## config.mk

```make
export PLATFORM = ihp-sg13g2
export DESIGN_NAME = core_mem_arbiter
export DESIGN_NICKNAME = d
export VERILOG_FILES = /design/src/rtl/core_mem_arbiter.sv
export SDC_FILE = /design/constraint.sdc
export NUM_CORES = 1
export LEC_CHECK = 0
export ABC_AREA = 1
export BUFFER_PORTS_ARGS = -buffer_cell sg13g2_buf_1
export CORE_MARGIN = 17
export CORE_UTILIZATION = 30
export DETAILED_ROUTE_END_ITERATION = 6
export PLACE_DENSITY = 0.65
export SYNTH_ARGS = -nofsm -noshare
export SYNTH_HDL_FRONTEND = slang
export SYNTH_SLANG_ARGS = --single-unit
export TNS_END_PERCENT = 100
```

## constraint.sdc

```tcl
create_clock -name clk -period 0.9 [get_ports clk]
set_input_delay 0.09 -clock clk [delete_from_list [all_inputs] [get_ports clk]]
set_output_delay 0.09 -clock clk [all_outputs]
set_load 0.05 [all_outputs]
```

## src/rtl/core_mem_arbiter.sv

```systemverilog
// Single-port memory arbiter between the fetch and data stages: one registered command per access.
// Optional fetch-fairness streak limiter is enabled by defining MEM_ARB_FAIR_EN.
module core_mem_arbiter #(
    parameter int ADDR_W       = 32,
    parameter int DATA_W       = 32,
    parameter int MEM_LATENCY  = 1,
    parameter int MAX_D_STREAK = 2
) (
    input  logic              clk,
    input  logic              reset,
    input  logic              i_req,
    input  logic [ADDR_W-1:0] i_addr,
    input  logic              i_cancel,
    output logic              i_done,
    output logic [DATA_W-1:0] i_rdata,
    input  logic              d_req,
    input  logic              d_we,
    input  logic [ADDR_W-1:0] d_addr,
    input  logic [DATA_W-1:0] d_wdata,
    output logic              d_done,
    output logic [DATA_W-1:0] d_rdata,
    output logic              stall_req_f,
    output logic              stall_req_m,
    output logic              mem_valid,
    output logic              mem_we,
    output logic [ADDR_W-1:0] mem_addr,
    output logic [DATA_W-1:0] mem_wdata,
    input  logic              mem_rvalid,
    input  logic [DATA_W-1:0] mem_rdata
);

    if (MEM_LATENCY < 1 || MAX_D_STREAK < 1) begin : g_param_check
        $error("core_mem_arbiter: MEM_LATENCY and MAX_D_STREAK must both be >= 1");
    end

    typedef enum logic [1:0] {S_IDLE, S_ISSUE, S_WAIT, S_RESP} state_t;

    state_t            state_q;
    logic              owner_d_q;   // 1: data stage owns the current access
    logic              cancel_q;
    logic              mem_valid_q;
    logic              mem_we_q;
    logic [ADDR_W-1:0] mem_addr_q;
    logic [DATA_W-1:0] mem_wdata_q;
    logic              i_done_q;
    logic              d_done_q;
    logic [DATA_W-1:0] i_rdata_q;
    logic [DATA_W-1:0] d_rdata_q;

    logic fetch_ok;
    logic force_f;
    logic grant_d;
    logic grant_f;

    always_comb begin
        fetch_ok = i_req & ~i_cancel;
        grant_d  = (state_q == S_IDLE) && d_req && !force_f;
        grant_f  = (state_q == S_IDLE) && fetch_ok && !grant_d;
    end

`ifdef MEM_ARB_FAIR_EN
    localparam int STREAK_W = $clog2(MAX_D_STREAK + 1);

    logic [STREAK_W-1:0] streak_q;
    logic [STREAK_W-1:0] streak_d;

    always_comb begin
        force_f  = fetch_ok && (streak_q >= STREAK_W'(MAX_D_STREAK));
        streak_d = streak_q;
        if (!i_req || grant_f) begin
            streak_d = '0;
        end else if (grant_d && (streak_q < STREAK_W'(MAX_D_STREAK))) begin
            streak_d = streak_q + 1'b1;
        end
    end

    always_ff @(posedge clk) begin
        if (reset) begin
            streak_q <= '0;
        end else begin
            streak_q <= streak_d;
        end
    end
`else
    always_comb force_f = 1'b0;
`endif

    always_ff @(posedge clk) begin
        if (reset) begin
            state_q     <= S_IDLE;
            owner_d_q   <= 1'b0;
            cancel_q    <= 1'b0;
            mem_valid_q <= 1'b0;
            mem_we_q    <= 1'b0;
            mem_addr_q  <= '0;
            mem_wdata_q <= '0;
            i_done_q    <= 1'b0;
            d_done_q    <= 1'b0;
            i_rdata_q   <= '0;
            d_rdata_q   <= '0;
        end else begin
            // NOTE: strobes default low here so each one is high for exactly one cycle.
            mem_valid_q <= 1'b0;
            i_done_q    <= 1'b0;
            d_done_q    <= 1'b0;
            case (state_q)
                S_IDLE: begin
                    if (grant_d || grant_f) begin
                        state_q     <= S_ISSUE;
                        owner_d_q   <= grant_d;
                        cancel_q    <= 1'b0;
                        mem_valid_q <= 1'b1;
                        mem_we_q    <= grant_d & d_we;
                        mem_addr_q  <= grant_d ? d_addr : i_addr;
                        mem_wdata_q <= grant_d ? d_wdata : '0;
                    end
                end
                S_ISSUE: begin
                    state_q <= S_WAIT;
                    if (!owner_d_q && i_cancel) begin
                        cancel_q <= 1'b1;
                    end
                end
                S_WAIT: begin
                    if (!owner_d_q && i_cancel) begin
                        cancel_q <= 1'b1;
                    end
                    if (mem_rvalid) begin
                        state_q <= S_RESP;
                        if (owner_d_q) begin
                            d_done_q <= 1'b1;
                            if (!mem_we_q) begin
                                d_rdata_q <= mem_rdata;
                            end
                        end else if (!cancel_q && !i_cancel) begin
                            // A flushed fetch still drains the memory but is never reported.
                            i_done_q  <= 1'b1;
                            i_rdata_q <= mem_rdata;
                        end
                    end
                end
                S_RESP: begin
                    state_q <= S_IDLE;
                end
                default: begin
                    state_q <= S_IDLE;
                end
            endcase
        end
    end

    assign i_done      = i_done_q;
    assign d_done      = d_done_q;
    assign i_rdata     = i_rdata_q;
    assign d_rdata     = d_rdata_q;
    assign mem_valid   = mem_valid_q;
    assign mem_we      = mem_we_q;
    assign mem_addr    = mem_addr_q;
    assign mem_wdata   = mem_wdata_q;
    assign stall_req_f = i_req & ~i_done_q & ~i_cancel;
    assign stall_req_m = d_req & ~d_done_q;

endmodule
```

==> impl_summary.md, run 1 <==
Outcome
The final reports fail on max-fanout violations, negative setup slack. The flow ran to the end, but the final reports show violations.

Floorplanning
The initial utilization of the core area, before any placement, comes to 0.309. The floorplan has 53 rows. The standard cell core area is approximately 41000 um2. The top-level I/O count is around 270.

The floorplan step defined a die boundary enclosing 57400 um2. The well-tap cell count is 0. Measured along the y axis, the die boundary spans 240 um. The die width is 240 um.

Synthesis
Of the total synthesized cell area, the portion taken by AND, OR, NAND and NOR gates is 0.295. The total standard cell area after synthesis is 12700 um2. Of the total synthesized cell area, the portion taken by XOR and XNOR cells is 0.00114. Counting distinct cell types in the post-synthesis netlist gives 26.

Synthesis produced a netlist whose cell count is 816. The largest total area in the synthesized netlist belongs to sg13g2_dfrbpq_1. Counting flops and latches in the post-synthesis netlist gives 136. Of the post-synthesis cell area, the part taken by muxes is 0. Ranked by total cell area, the synthesized netlist is headed by sg13g2_dfrbpq_1 (53%), sg13g2_nand2_1 (12%), sg13g2_nor2_1 (7.6%).

By area, the combinational part of the netlist is dominated by simple AND/OR/NAND/NOR gates. Each instance of the synthesized netlist takes up on average 15.6 um2. For this run, the number of Yosys warnings is 1. The sequential area share after synthesis is 0.525. The compound-cell area share of the yosys netlist is 0.0784. The area share of the largest cell type after synthesis is 0.525.

Global route
The via count of the first global-routing pass came to 7423. The global-route total usage across every layer is 0.0804. The initial antenna violation count is 0. The first global-routing pass estimated between 50000 and 60000 um of wire.

Global routing finished with a remaining overflow of 0. Entering global routing, the biggest net connects 17 pins.

Finish
The antenna diode count is 0. The area taken by multi-input logic gates is 5280 um2. The growth of design area from synthesis to finish is 71.0%. The finished cells cover about 22000 um2. The library cells used most frequently in the layout, excluding fill and tap cells, are sg13g2_buf_1 (201), sg13g2_nand2_1 (146), sg13g2_buf_2 (140), sg13g2_tiehi (136), sg13g2_dfrbpq_1 (132). At the end of the flow the core is filled with cells to 0.529.

The number of nets in the final layout is 1619. The final cell count without fillers is 1490. The library cell used most frequently in the layout, excluding fill and tap cells, is sg13g2_buf_1. In the final layout, the share of cells above drive strength 1 is 0.290. The combined flip-flop and latch cell area is between 6000 and 7000 um2. Fill cells in the final layout number 2230.

Drt
For this run, design rule violations remaining after detail routing come to 0. The vias after detailed routing is 7353. The final antenna-violating net count is 0. The routed length on Metal4 is ~1100 um.

The routed design has 37300 um of wire. Dividing the detail-routed wire length by the instance count gives 25.0 um. The detailed-routed wire length on Metal3 is 15900 um. The violation count after the first detailed-route iteration is 468. The Metal2 routed wirelength after detailed routing is slightly above 20000 um. Using the TritonRoute via totals, the vias-per-cell ratio works out to 4.93. The pre-antenna-repair detailed-routing pass consisted of 5 iterations. The top layer reached by signal wires is Metal4.

Worst setup path
Among cell families on the critical path, the largest total delay comes from buffers and inverters. For this run, the slowest stage of the critical path takes between 150 and 200 ps. For this design, the slowest cell found on the critical path is sg13g2_dfrbpq_2. The critical path is of the register to register type.

Along the worst path, the maximum fanout reaches 8. The worst register-to-register path has a depth of 8. The launching element type of the critical path is a register. The data arrival at the endpoint of the critical path is between 1000 and 1500 ps.

Data on the critical path is required at its endpoint by 1130 ps. Walking the worst path, the cells encountered are nor2_2, buf_2, nand2_2, buf_8, buf_16, nand2b_1, a21oi_2, nor2_1. Together, buffers and inverters on the worst path number 3. STA classifies the critical path endpoint as a register. The critical path crosses 8 cells after its start point.

Place
After detailed placement, the design holds a cell count of 1298. During placement, the flow inserted port buffers numbering 268. Once detailed placement completed, the half-perimeter wirelength came to 25100 um. The worst slack after detailed placement is -229 ps. The final weighted congestion in routability-driven placement is 0.587.

The placed instances occupy a cell area of 16200 um2.

Power and ir drop
Power comes to between 20 and 25 mW. For this design the static power due to leakage is between 1000 and 1500 nW. Power spread over the standard cell area amounts to between 900 and 1000 nW/um2. The worst IR drop on VDD is 54300 uV.

Timing
At the pin with the least slew margin, the transition time is 244 ps. Hold is met by between 15 and 20 ps. The final worst-path cycle share is 1.06.

The number of failing setup endpoints in the final timing report is 74. The final hold violation count is 0. The max-fanout violation count is 1.

For this run, the top clock speed supported by timing is 1050 MHz. After layout, the worst setup slack is -51.2 ps. In this run the tightest slew margin relative to its limit is 0.903. The worst path in the final design needs a cycle of 951 ps, including I/O delays and setup.

The post-route clock skew is ~6 ps. Adding up every negative setup slack in the final design gives -1440 ps. The count of final max-slew check failures is 0. Setup repair after global routing could not meet its margin everywhere.

Clocking
The master cell of the clock root buffer is sg13g2_buf_8. No sink is reached through more buffers than the 3 on the longest clock path. The H-tree was split into 5 levels. Clock-pin slew was measured on the worst setup and hold paths at 30 ps. TritonCTS built the clock tree. For the worst-skew pair, the clock arrives at the later sink with an insertion delay of 370 ps. The clock net in this run drives a total of 136 sinks. The number of CTS-inserted buffers is 49.

Job
The max-cap violation count is 0.

Worst hold path
The count of cells along the worst hold path is 4. The path class of the tightest hold or removal check is input port to register.
[logic make-up after synthesis]
logic type | after synthesis
buf+inv | 103
compound gates | 97
xor+xnor | 1
other cells | 1
flops | 136
simple gates | 478
[worst reg2reg max path: cells and delay by family (launching register included)]
kind,cells,stage delay [ps]
AO/OA/AOI/OAI,1,70
buffers and inverters,3,310
flip-flops,1,190
AND/OR/NAND/NOR,4,250
[metal layers]
metal   up-vias  GRT usage
Metal4        0    0.00197
Metal3      172      0.130
Metal5        -          0
Metal2     3322      0.197
Metal1     3859          -
[registers in the layout, summed over array words and instances, names as in the netlist]
register   count
mem_we         1
owner_d_q      1
i_done         1
d_done         1
state_q        2
cancel_q       1
mem_wdata     32
d_rdata       32
mem_valid      1
mem_addr      32
i_rdata       32
[timing repair]
item / 4_1_cts / 5_1_grt
hold endpoints to repair: 113 / 1
gates cloned: 0 / 0
pin swaps: 7 / 60
setup endpoints to repair: 134 / 215
setup buffers: 6 / 7
hold buffers: 121 / 1
resized for setup: 91 / 250
[where the power goes]
part / total (mW) / internal [mW] / switching (mW)
logic: 3.91 / 1.82 / 2.09
clock network: 7.53 / 5.29 / 2.25
registers: 8.93 / 8.77 / 0.163
total: 20.4 / 15.9 / 4.50
[cells in the mapped netlist]
| master | instances |
|---|---|
| sg13g2_nor2_2 | 1 |
| sg13g2_nand2_1 | 209 |
| sg13g2_inv_1 | 40 |
| sg13g2_nor3_1 | 2 |
| sg13g2_buf_4 | 2 |
| sg13g2_buf_8 | 27 |
| sg13g2_a21oi_2 | 21 |
| sg13g2_a21oi_1 | 75 |
| sg13g2_nor2b_2 | 1 |
| sg13g2_dfrbpq_1 | 136 |
| sg13g2_tiehi | 1 |
| sg13g2_inv_2 | 4 |
| sg13g2_buf_1 | 16 |
| sg13g2_inv_8 | 1 |
| sg13g2_nand2b_1 | 84 |
| sg13g2_nand3_1 | 38 |
| sg13g2_and3_1 | 1 |
| sg13g2_nor2_1 | 133 |
| sg13g2_nor2b_1 | 4 |
| sg13g2_nor3_2 | 1 |
| sg13g2_xor2_1 | 1 |
| sg13g2_and2_1 | 1 |
| sg13g2_buf_16 | 3 |
| sg13g2_o21ai_1 | 1 |
| sg13g2_buf_2 | 10 |
| sg13g2_nand2_2 | 3 |
[path summary, 6_finish.rpt]
| kind | startpoint | end | slack [ps] |
|---|---|---|---|
| worst max register to register | state_q[1]$_SDFFE_PP0P_ | mem_addr[4]$_SDFFE_PP0P_ | -50 |
| worst max-delay path | state_q[1]$_SDFFE_PP0P_ | mem_addr[4]$_SDFFE_PP0P_ | -50 |
| worst min-delay path | d_addr[18] | mem_addr[18]$_SDFFE_PP0P_ | 20 |
| worst min register to register | i_rdata[12]$_SDFFE_PP0P_ | i_rdata[12]$_SDFFE_PP0P_ | 290 |
[layout make-up]
class                           instances  area share
Clock buffer                           49      0.0693
Clock inverter                          8     0.00201
Timing Repair Buffer                  540       0.318
Tie cell                              136      0.0455
Multi-Input combinational cell        576       0.243
Sequential cell                       136       0.307
Inverter                               45      0.0143
No activity file was read; power rests on OpenSTA's default activity.
==> run 2: changes to the inputs <==
--- a/config.mk
+++ b/config.mk
@@ -11,6 +11,7 @@
 export CORE_UTILIZATION = 30
 export DETAILED_ROUTE_END_ITERATION = 6
 export PLACE_DENSITY = 0.65
+export SKIP_CTS_REPAIR_TIMING = 1
 export SYNTH_ARGS = -nofsm -noshare
 export SYNTH_HDL_FRONTEND = slang
 export SYNTH_SLANG_ARGS = --single-unit
==> impl_summary.md, run 2 (same netlist as run 1, synthesis figures left out) <==
Clocking
The clock latency on the worst-skew pair is 370 ps (about the same). The maximum count of clock buffers along a single path is 3 (unchanged). The count of clock tree sinks is 136 (unchanged). The number of levels the H-tree was split into came to 5 (unchanged). The master cell of the clock root buffer is sg13g2_buf_8 (unchanged). The number of CTS-inserted buffers is 49 (unchanged).

The clock tree from TritonCTS is done (unchanged). The clock transition time at the flip-flop clock pins of the worst setup and hold paths was 30 ps (about the same).

Finish
Leading cell types in the layout, fill and taps excluded: sg13g2_buf_1 (217), sg13g2_nand2_1 (153), sg13g2_tiehi (136), sg13g2_dfrbpq_1 (134), sg13g2_buf_2 (127) (was sg13g2_buf_1 (201), sg13g2_nand2_1 (146), sg13g2_buf_2 (140), sg13g2_tiehi (136), sg13g2_dfrbpq_1 (132)). The proportion of layout cells with a drive suffix above 1 is 0.255 (was 0.290). The antenna diode count is 0 (unchanged).

The number of nets in the final layout is 1579 (was 1619). The final core utilization is 0.499 (was 0.529). The commonest non-fill, non-tap cell in the layout was sg13g2_buf_1 (unchanged). The growth of design area from synthesis to finish came to 61.4% (was 71.0%).

Power and ir drop
The static power due to leakage is 1460 nW (was 1420 nW). The worst IR drop on VDD came to 28700 uV (was 54300 uV). The total power per unit cell area is 970 nW/um2 (was 939 nW/um2). The final total power was 19.9 mW (was 20.4 mW).

Place
The quantity of I/O buffers inserted on ports is 268 (unchanged). The final weighted congestion in routability-driven placement was 0.587 (unchanged). The worst slack after detailed placement is -229 ps (unchanged).

The total half-perimeter wirelength after legalization and detailed placement is 25100 um (unchanged).

Floorplanning
The floorplan die area is 57400 um2 (unchanged). The starting utilization of the core area was 0.309 (unchanged). The die boundary height was 240 um (unchanged). The count of standard-cell rows is 53 (unchanged). The top-level I/O count came to 269 (unchanged). The well-tap cell count is 0 (unchanged).

The standard cell core area is 41100 um2 (unchanged). The die width is 240 um (unchanged).

Drt
The wire length reported by the detailed router came to 34800 um (was 37300 um). The final antenna-violating net count is 0 (unchanged). The count of TritonRoute iterations in the first routing pass is 4 (was 5). The Metal2 routed wirelength after detailed routing is 19000 um (was 20200 um).

The detailed-routed wire length on Metal3 is 15400 um (was 15900 um). The average vias per placed instance is 4.81 (was 4.93). The average wire length per cell after detail routing is 24.0 um (was 25.0 um).

The routed length on Metal4 is 406 um (was 1130 um). The violation count after the first detailed-route iteration is 305 (was 468). The vias after detailed routing was 6974 (was 7353). The post-detailed-route DRC marker count was 0 (unchanged).

Worst setup path
The slowest cell on the critical path is sg13g2_dfrbpq_2 (unchanged). The endpoint required time on the critical path was 1150 ps (was 1130 ps). The launching element type of the critical path was a register (unchanged). The maximum single-stage delay on the critical path came to 190 ps (about the same). The critical path buffer and inverter count came to 5 (was 3). The largest delay contributor family on the critical path is buffers and inverters (unchanged). The maximum fanout encountered on the critical timing path came to 8 (unchanged).

The type of element capturing the critical path is a register (unchanged). The data arrival at the endpoint of the critical path was 1210 ps (was 1180 ps). Worst-path cell chain: inv_2, nand3_1, buf_4, nor2b_2, buf_8, buf_16, buf_16, nand2_2, nand2_2, nor2_2 (was nor2_2, buf_2, nand2_2, buf_8, buf_16, nand2b_1, a21oi_2, nor2_1). The critical path launch point is state_q[0]$_SDFFE_PP0P_ (was state_q[1]$_SDFFE_PP0P_).

The start of the worst register-to-register path is state_q[0]$_SDFFE_PP0P_ (was state_q[1]$_SDFFE_PP0P_). The startpoint-to-endpoint class of the critical path is register to register (unchanged).

Timing
Unrepaired setup endpoints after global routing: true (unchanged). The post-route worst hold slack was -9.25 ps (was 18.7 ps). The final worst-path setup slack is -55.3 ps (was -51.2 ps).

The final worst-path cycle share is 1.06 (about the same). The maximum frequency from static timing analysis is 1050 MHz (about the same). The count of final max-slew check failures was 0 (unchanged). The number of failing setup endpoints in the final timing report is 64 (was 74).

The final hold violation count is 6 (was 0). The time the final worst path needs with I/O delays and setup is 955 ps (was 951 ps). The max-fanout violation count was 1 (unchanged). The worst slew slack as a fraction of its limit came to 0.901 (was 0.903).

The summed negative setup slack over all endpoints came to -1510 ps (was -1440 ps). The post-route clock skew is 17.5 ps (was 6.18 ps). The measured slew at the worst slew-check pin is 249 ps (was 244 ps).

Global route
The pin count of the biggest net entering global routing is 17 (unchanged). The first-pass GRT wire length is 46500 um (was 53100 um). The via count of the first global-routing pass is 6801 (was 7423). The total congestion overflow came to 0 (unchanged). The global-route total usage across every layer is 0.0703 (was 0.0804). The initial antenna violation count is 0 (unchanged).

Outcome
Failing checks: negative hold slack, max-fanout violations, negative setup slack (was max-fanout violations, negative setup slack). Run status: finished, violations left (unchanged).

Worst hold path
The class of the tightest hold or removal check is input port to register (unchanged). The launch instance of the worst min-delay path is mem_rdata[1] (was d_addr[18]).

Job
The max-cap violation count is 0 (unchanged).
==> run 2: final cells by class <==
type                    count  area, um2
repair buffers            500       5930
clock inverters             8       43.5
fillers                  2339      20600
clock buffers              49       1500
tie cells                 136        987
flip-flops and latches    136       6670
multi-input cells         576       5080
inverters                  45        270
==> run 2: where the power goes <==
group / internal (mW) / switching, mW / total, mW
logic: 1.47 / 1.94 / 3.41
registers: 8.77 / 0.159 / 8.93
clock network: 5.29 / 2.25 / 7.53
total: 15.5 / 4.34 / 19.9
==> run 2: per-layer routing <==
metal,vias to the layer above,global-route usage,share of wire
Metal5,-,0,0.000086
Metal4,2,0,0.012
Metal3,104,0.124,0.44
Metal2,3094,0.161,0.54
Metal1,3774,-,-
==> run 2: path summary, 6_finish.rpt <==
path	to	slack, ps	depth (start not counted)
hold / removal	d_rdata[1]$_SDFFE_PP0P_	-9	5
setup reg to reg	d_rdata[15]$_SDFFE_PP0P_	-60	10
hold reg to reg	i_rdata[20]$_SDFFE_PP0P_	290	2
setup / recovery	d_rdata[15]$_SDFFE_PP0P_	-60	10
==> run 2: metrics by stage <==
| step | instance area, um2 | cells |
|---|---|---|
| 2_1_floorplan | 13700 | 951 |
| 3_3_place_gp | 16200 | 1297 |
| 3_5_place_dp | 16200 | 1298 |
| 4_1_cts | 17800 | 1355 |
| 5_1_grt | 20500 | 1450 |
| 6_report | 20500 | 1450 |
==> run 2: worst reg2reg max path, stage delays in order, from the launching register on <==
cell,delay [ps]
sg13g2_dfrbpq_2,190
sg13g2_inv_2,30
sg13g2_nand3_1,70
sg13g2_buf_4,100
sg13g2_nor2b_2,60
sg13g2_buf_8,100
sg13g2_buf_16,100
sg13g2_buf_16,80
sg13g2_nand2_2,40
sg13g2_nand2_2,40
sg13g2_nor2_2,40
==> run 3: changes to the inputs <==
--- a/config.mk
+++ b/config.mk
@@ -7,10 +7,12 @@
 export LEC_CHECK = 0
 export ABC_AREA = 1
 export BUFFER_PORTS_ARGS = -buffer_cell sg13g2_buf_1
+export CELL_PAD_IN_SITES_DETAIL_PLACEMENT = 1
+export CELL_PAD_IN_SITES_GLOBAL_PLACEMENT = 2
 export CORE_MARGIN = 17
-export CORE_UTILIZATION = 30
+export CORE_UTILIZATION = 29
 export DETAILED_ROUTE_END_ITERATION = 6
-export PLACE_DENSITY = 0.65
+export PLACE_DENSITY = 0.9
 export SKIP_CTS_REPAIR_TIMING = 1
 export SYNTH_ARGS = -nofsm -noshare
 export SYNTH_HDL_FRONTEND = slang
==> impl_summary.md, run 3 (same netlist as run 1, synthesis figures left out) <==
Outcome
Run status: finished, violations left (unchanged). Failing checks: max-fanout violations, negative setup slack (was negative hold slack, max-fanout violations, negative setup slack).

Drt
The violation count after the first detailed-route iteration was 400 (was 305). The post-detailed-route DRC marker count is 0 (unchanged). The count of TritonRoute iterations in the first routing pass is 4 (unchanged).

The final antenna-violating net count is 0 (unchanged). The wire length reported by the detailed router was 41700 um (was 34800 um). The average vias per placed instance was 4.97 (was 4.81). The average wire length per cell after detail routing is 28.3 um (was 24.0 um). The vias after detailed routing is 7343 (was 6974).

Timing
The post-route worst hold slack is 2.23 ps (was -9.25 ps). The summed negative setup slack over all endpoints was -10020 ps (was -1510 ps). The final worst-path setup slack is -192 ps (was -55.3 ps). The time the final worst path needs with I/O delays and setup was 1090 ps (was 955 ps). The final hold violation count was 0 (was 6). The post-route clock skew came to 14.8 ps (was 17.5 ps). The worst slew slack as a fraction of its limit was 0.900 (was 0.901). The maximum frequency from static timing analysis was 916 MHz (was 1050 MHz). The count of final max-slew check failures is 0 (unchanged). The final worst-path cycle share is 1.21 (was 1.06).

The number of failing setup endpoints in the final timing report came to 128 (was 64). Unrepaired setup endpoints after global routing: true (unchanged). The max-fanout violation count was 1 (unchanged). The measured slew at the worst slew-check pin came to 249 ps (about the same).

Finish
Leading cell types in the layout, fill and taps excluded: sg13g2_buf_1 (199), sg13g2_tiehi (136), sg13g2_dfrbpq_1 (133), sg13g2_nand2_1 (130), sg13g2_dlygate4sd3_1 (118) (was sg13g2_buf_1 (217), sg13g2_nand2_1 (153), sg13g2_tiehi (136), sg13g2_dfrbpq_1 (134), sg13g2_buf_2 (127)). The area taken by multi-input logic gates is 5380 um2 (was 5080 um2). The commonest non-fill, non-tap cell in the layout is sg13g2_buf_1 (unchanged). The antenna diode count is 0 (unchanged).

The growth of design area from synthesis to finish is 72.1% (was 61.4%). The number of nets in the final layout was 1605 (was 1579). The final core utilization is 0.512 (was 0.499).

The proportion of layout cells with a drive suffix above 1 is 0.304 (was 0.255). The number of inserted filler cells in the final layout came to 2874 (was 2339). The combined flip-flop and latch cell area is 6670 um2 (about the same).

Floorplanning
The die width is 243 um (was 240 um). The well-tap cell count is 0 (unchanged). The standard cell core area came to 42600 um2 (was 41100 um2).

The floorplan die area is 59100 um2 (was 57400 um2). The die boundary height is 243 um (was 240 um). The count of standard-cell rows is 54 (was 53). The starting utilization of the core area is 0.298 (was 0.309). The top-level I/O count is 269 (unchanged).

Power and ir drop
The total power per unit cell area is 943 nW/um2 (was 970 nW/um2). The static power due to leakage was 1360 nW (was 1460 nW). The worst IR drop on VDD was 54600 uV (was 28700 uV). The final total power is 20.6 mW (was 19.9 mW). The sequential group share of total power is 0.434 (was 0.449). The clock share of power was 0.371 (was 0.379).

The switching part of the total power is 0.228 (was 0.219). The part of the total power dissipated in combinational logic is 0.196 (was 0.172). The power spent charging and discharging nets came to 4.69 mW (was 4.34 mW). The internal portion of total power is 15.9 mW (was 15.5 mW).

Worst hold path
The end point of the most critical hold path is d_rdata[2]$_SDFFE_PP0P_ (was d_rdata[1]$_SDFFE_PP0P_). The launch instance of the worst min-delay path was mem_rdata[2] (was mem_rdata[1]). The class of the tightest hold or removal check is input port to register (unchanged).

The count of cells along the worst hold path was 5 (unchanged).

Global route
The first-pass GRT wire length is 50800 um (was 46500 um). The total congestion overflow came to 0 (unchanged). The initial antenna violation count was 0 (unchanged). The global-route total usage across every layer is 0.0747 (was 0.0703). The via count of the first global-routing pass is 7288 (was 6801).

The pin count of the biggest net entering global routing is 17 (unchanged).

Worst setup path
The data arrival at the endpoint of the critical path is 1330 ps (was 1210 ps). The type of element capturing the critical path was a register (unchanged). The start of the worst register-to-register path is state_q[0]$_SDFFE_PP0P_ (unchanged).

The launching element type of the critical path is a register (unchanged). The endpoint required time on the critical path came to 1140 ps (was 1150 ps). The destination of the worst register-to-register timing path is mem_addr[0]$_SDFFE_PP0P_ (was d_rdata[15]$_SDFFE_PP0P_).

The cell count of the worst reg-to-reg path is 9 (was 10). The worst reg-to-reg setup slack is -190 ps (was -60 ps). The maximum fanout encountered on the critical timing path came to 6 (was 8). The startpoint-to-endpoint class of the critical path is register to register (unchanged).

Clocking
The count of clock tree sinks is 136 (unchanged). The number of levels the H-tree was split into was 5 (unchanged). The clock latency on the worst-skew pair is 380 ps (was 370 ps). The maximum count of clock buffers along a single path came to 3 (unchanged). The number of CTS-inserted buffers is 49 (unchanged). The clock transition time at the flip-flop clock pins of the worst setup and hold paths was 30 ps (about the same).

The clock tree from TritonCTS is done (unchanged). The master cell of the clock root buffer is sg13g2_buf_8 (unchanged).

Place
The quantity of I/O buffers inserted on ports was 268 (unchanged). The final weighted congestion in routability-driven placement was 0.585 (was 0.587). The total half-perimeter wirelength after legalization and detailed placement is 27500 um (was 25100 um).

Job
The max-cap violation count came to 0 (unchanged).
-- run 3: cell count changes in the layout (fill, tap and decap cells not counted), sizes merged --
cell / before / now
buf: 462 / 457
dlygate4sd3: 87 / 118
-- run 3: critical path: stages (launching register included) --
cell and delay, ps:
sg13g2_dfrbpq_2 190, sg13g2_buf_2 80, sg13g2_nor2_2 80, sg13g2_buf_2 100, sg13g2_nand2_2 80, sg13g2_buf_8 110, sg13g2_buf_4 90, sg13g2_nand2b_1 70
sg13g2_a21oi_2 70, sg13g2_nor2_1 80
-- run 3: how the worst max path moves through the flow --
stage	start	endpoint	slack (ps)	depth (start not counted)
after floorplan	mem_we$_SDFFE_PP0P_	d_rdata[23]$_SDFFE_PP0P_	6	7
after global placement	state_q[0]$_SDFFE_PP0P_	d_rdata[7]$_SDFFE_PP0P_	-120	9
after detailed placement	state_q[0]$_SDFFE_PP0P_	d_rdata[23]$_SDFFE_PP0P_	-210	10
after CTS	state_q[0]$_SDFFE_PP0P_	d_rdata[23]$_SDFFE_PP0P_	-220	10
after global routing	state_q[1]$_SDFFE_PP0P_	mem_addr[0]$_SDFFE_PP0P_	-260	9
final	state_q[0]$_SDFFE_PP0P_	mem_addr[0]$_SDFFE_PP0P_	-190	9
-- run 3: layout make-up --
type                            instances  share of cell area
Tie cell                              136              0.0452
Multi-Input combinational cell        576               0.246
Inverter                               45              0.0135
Clock buffer                           49              0.0689
Sequential cell                       136               0.305
Clock inverter                          8             0.00199
Timing Repair Buffer                  526               0.319
-- run 3: power by group through the flow --
stage / logic, mW / clock network, mW / registers (mW)
2_1_floorplan: 1.36 / 0 / 9.62
3_3_place_gp: 2.87 / 0 / 8.96
3_5_place_dp: 2.91 / 0 / 8.98
4_1_cts: 2.93 / 7.72 / 8.91
5_1_grt: 4.31 / 8.06 / 8.96
6_report: 4.03 / 7.63 / 8.93
-- run 3: metal layers --
layer	up-vias	global-route usage	wire length, um
Metal3	102	0.124	16700
Metal1	3833	-	-
Metal5	-	0	0
Metal2	3408	0.180	24300
Metal4	0	0	755
-- run 3: metrics by stage --
| step | std cells | setup WS, ps | area (um2) |
|---|---|---|---|
| 2_1_floorplan | 951 | 6.18 | 13700 |
| 3_3_place_gp | 1285 | -123 | 16100 |
| 3_5_place_dp | 1286 | -214 | 16200 |
| 4_1_cts | 1343 | -217 | 17700 |
| 5_1_grt | 1476 | -263 | 21800 |
| 6_report | 1476 | -192 | 21800 |
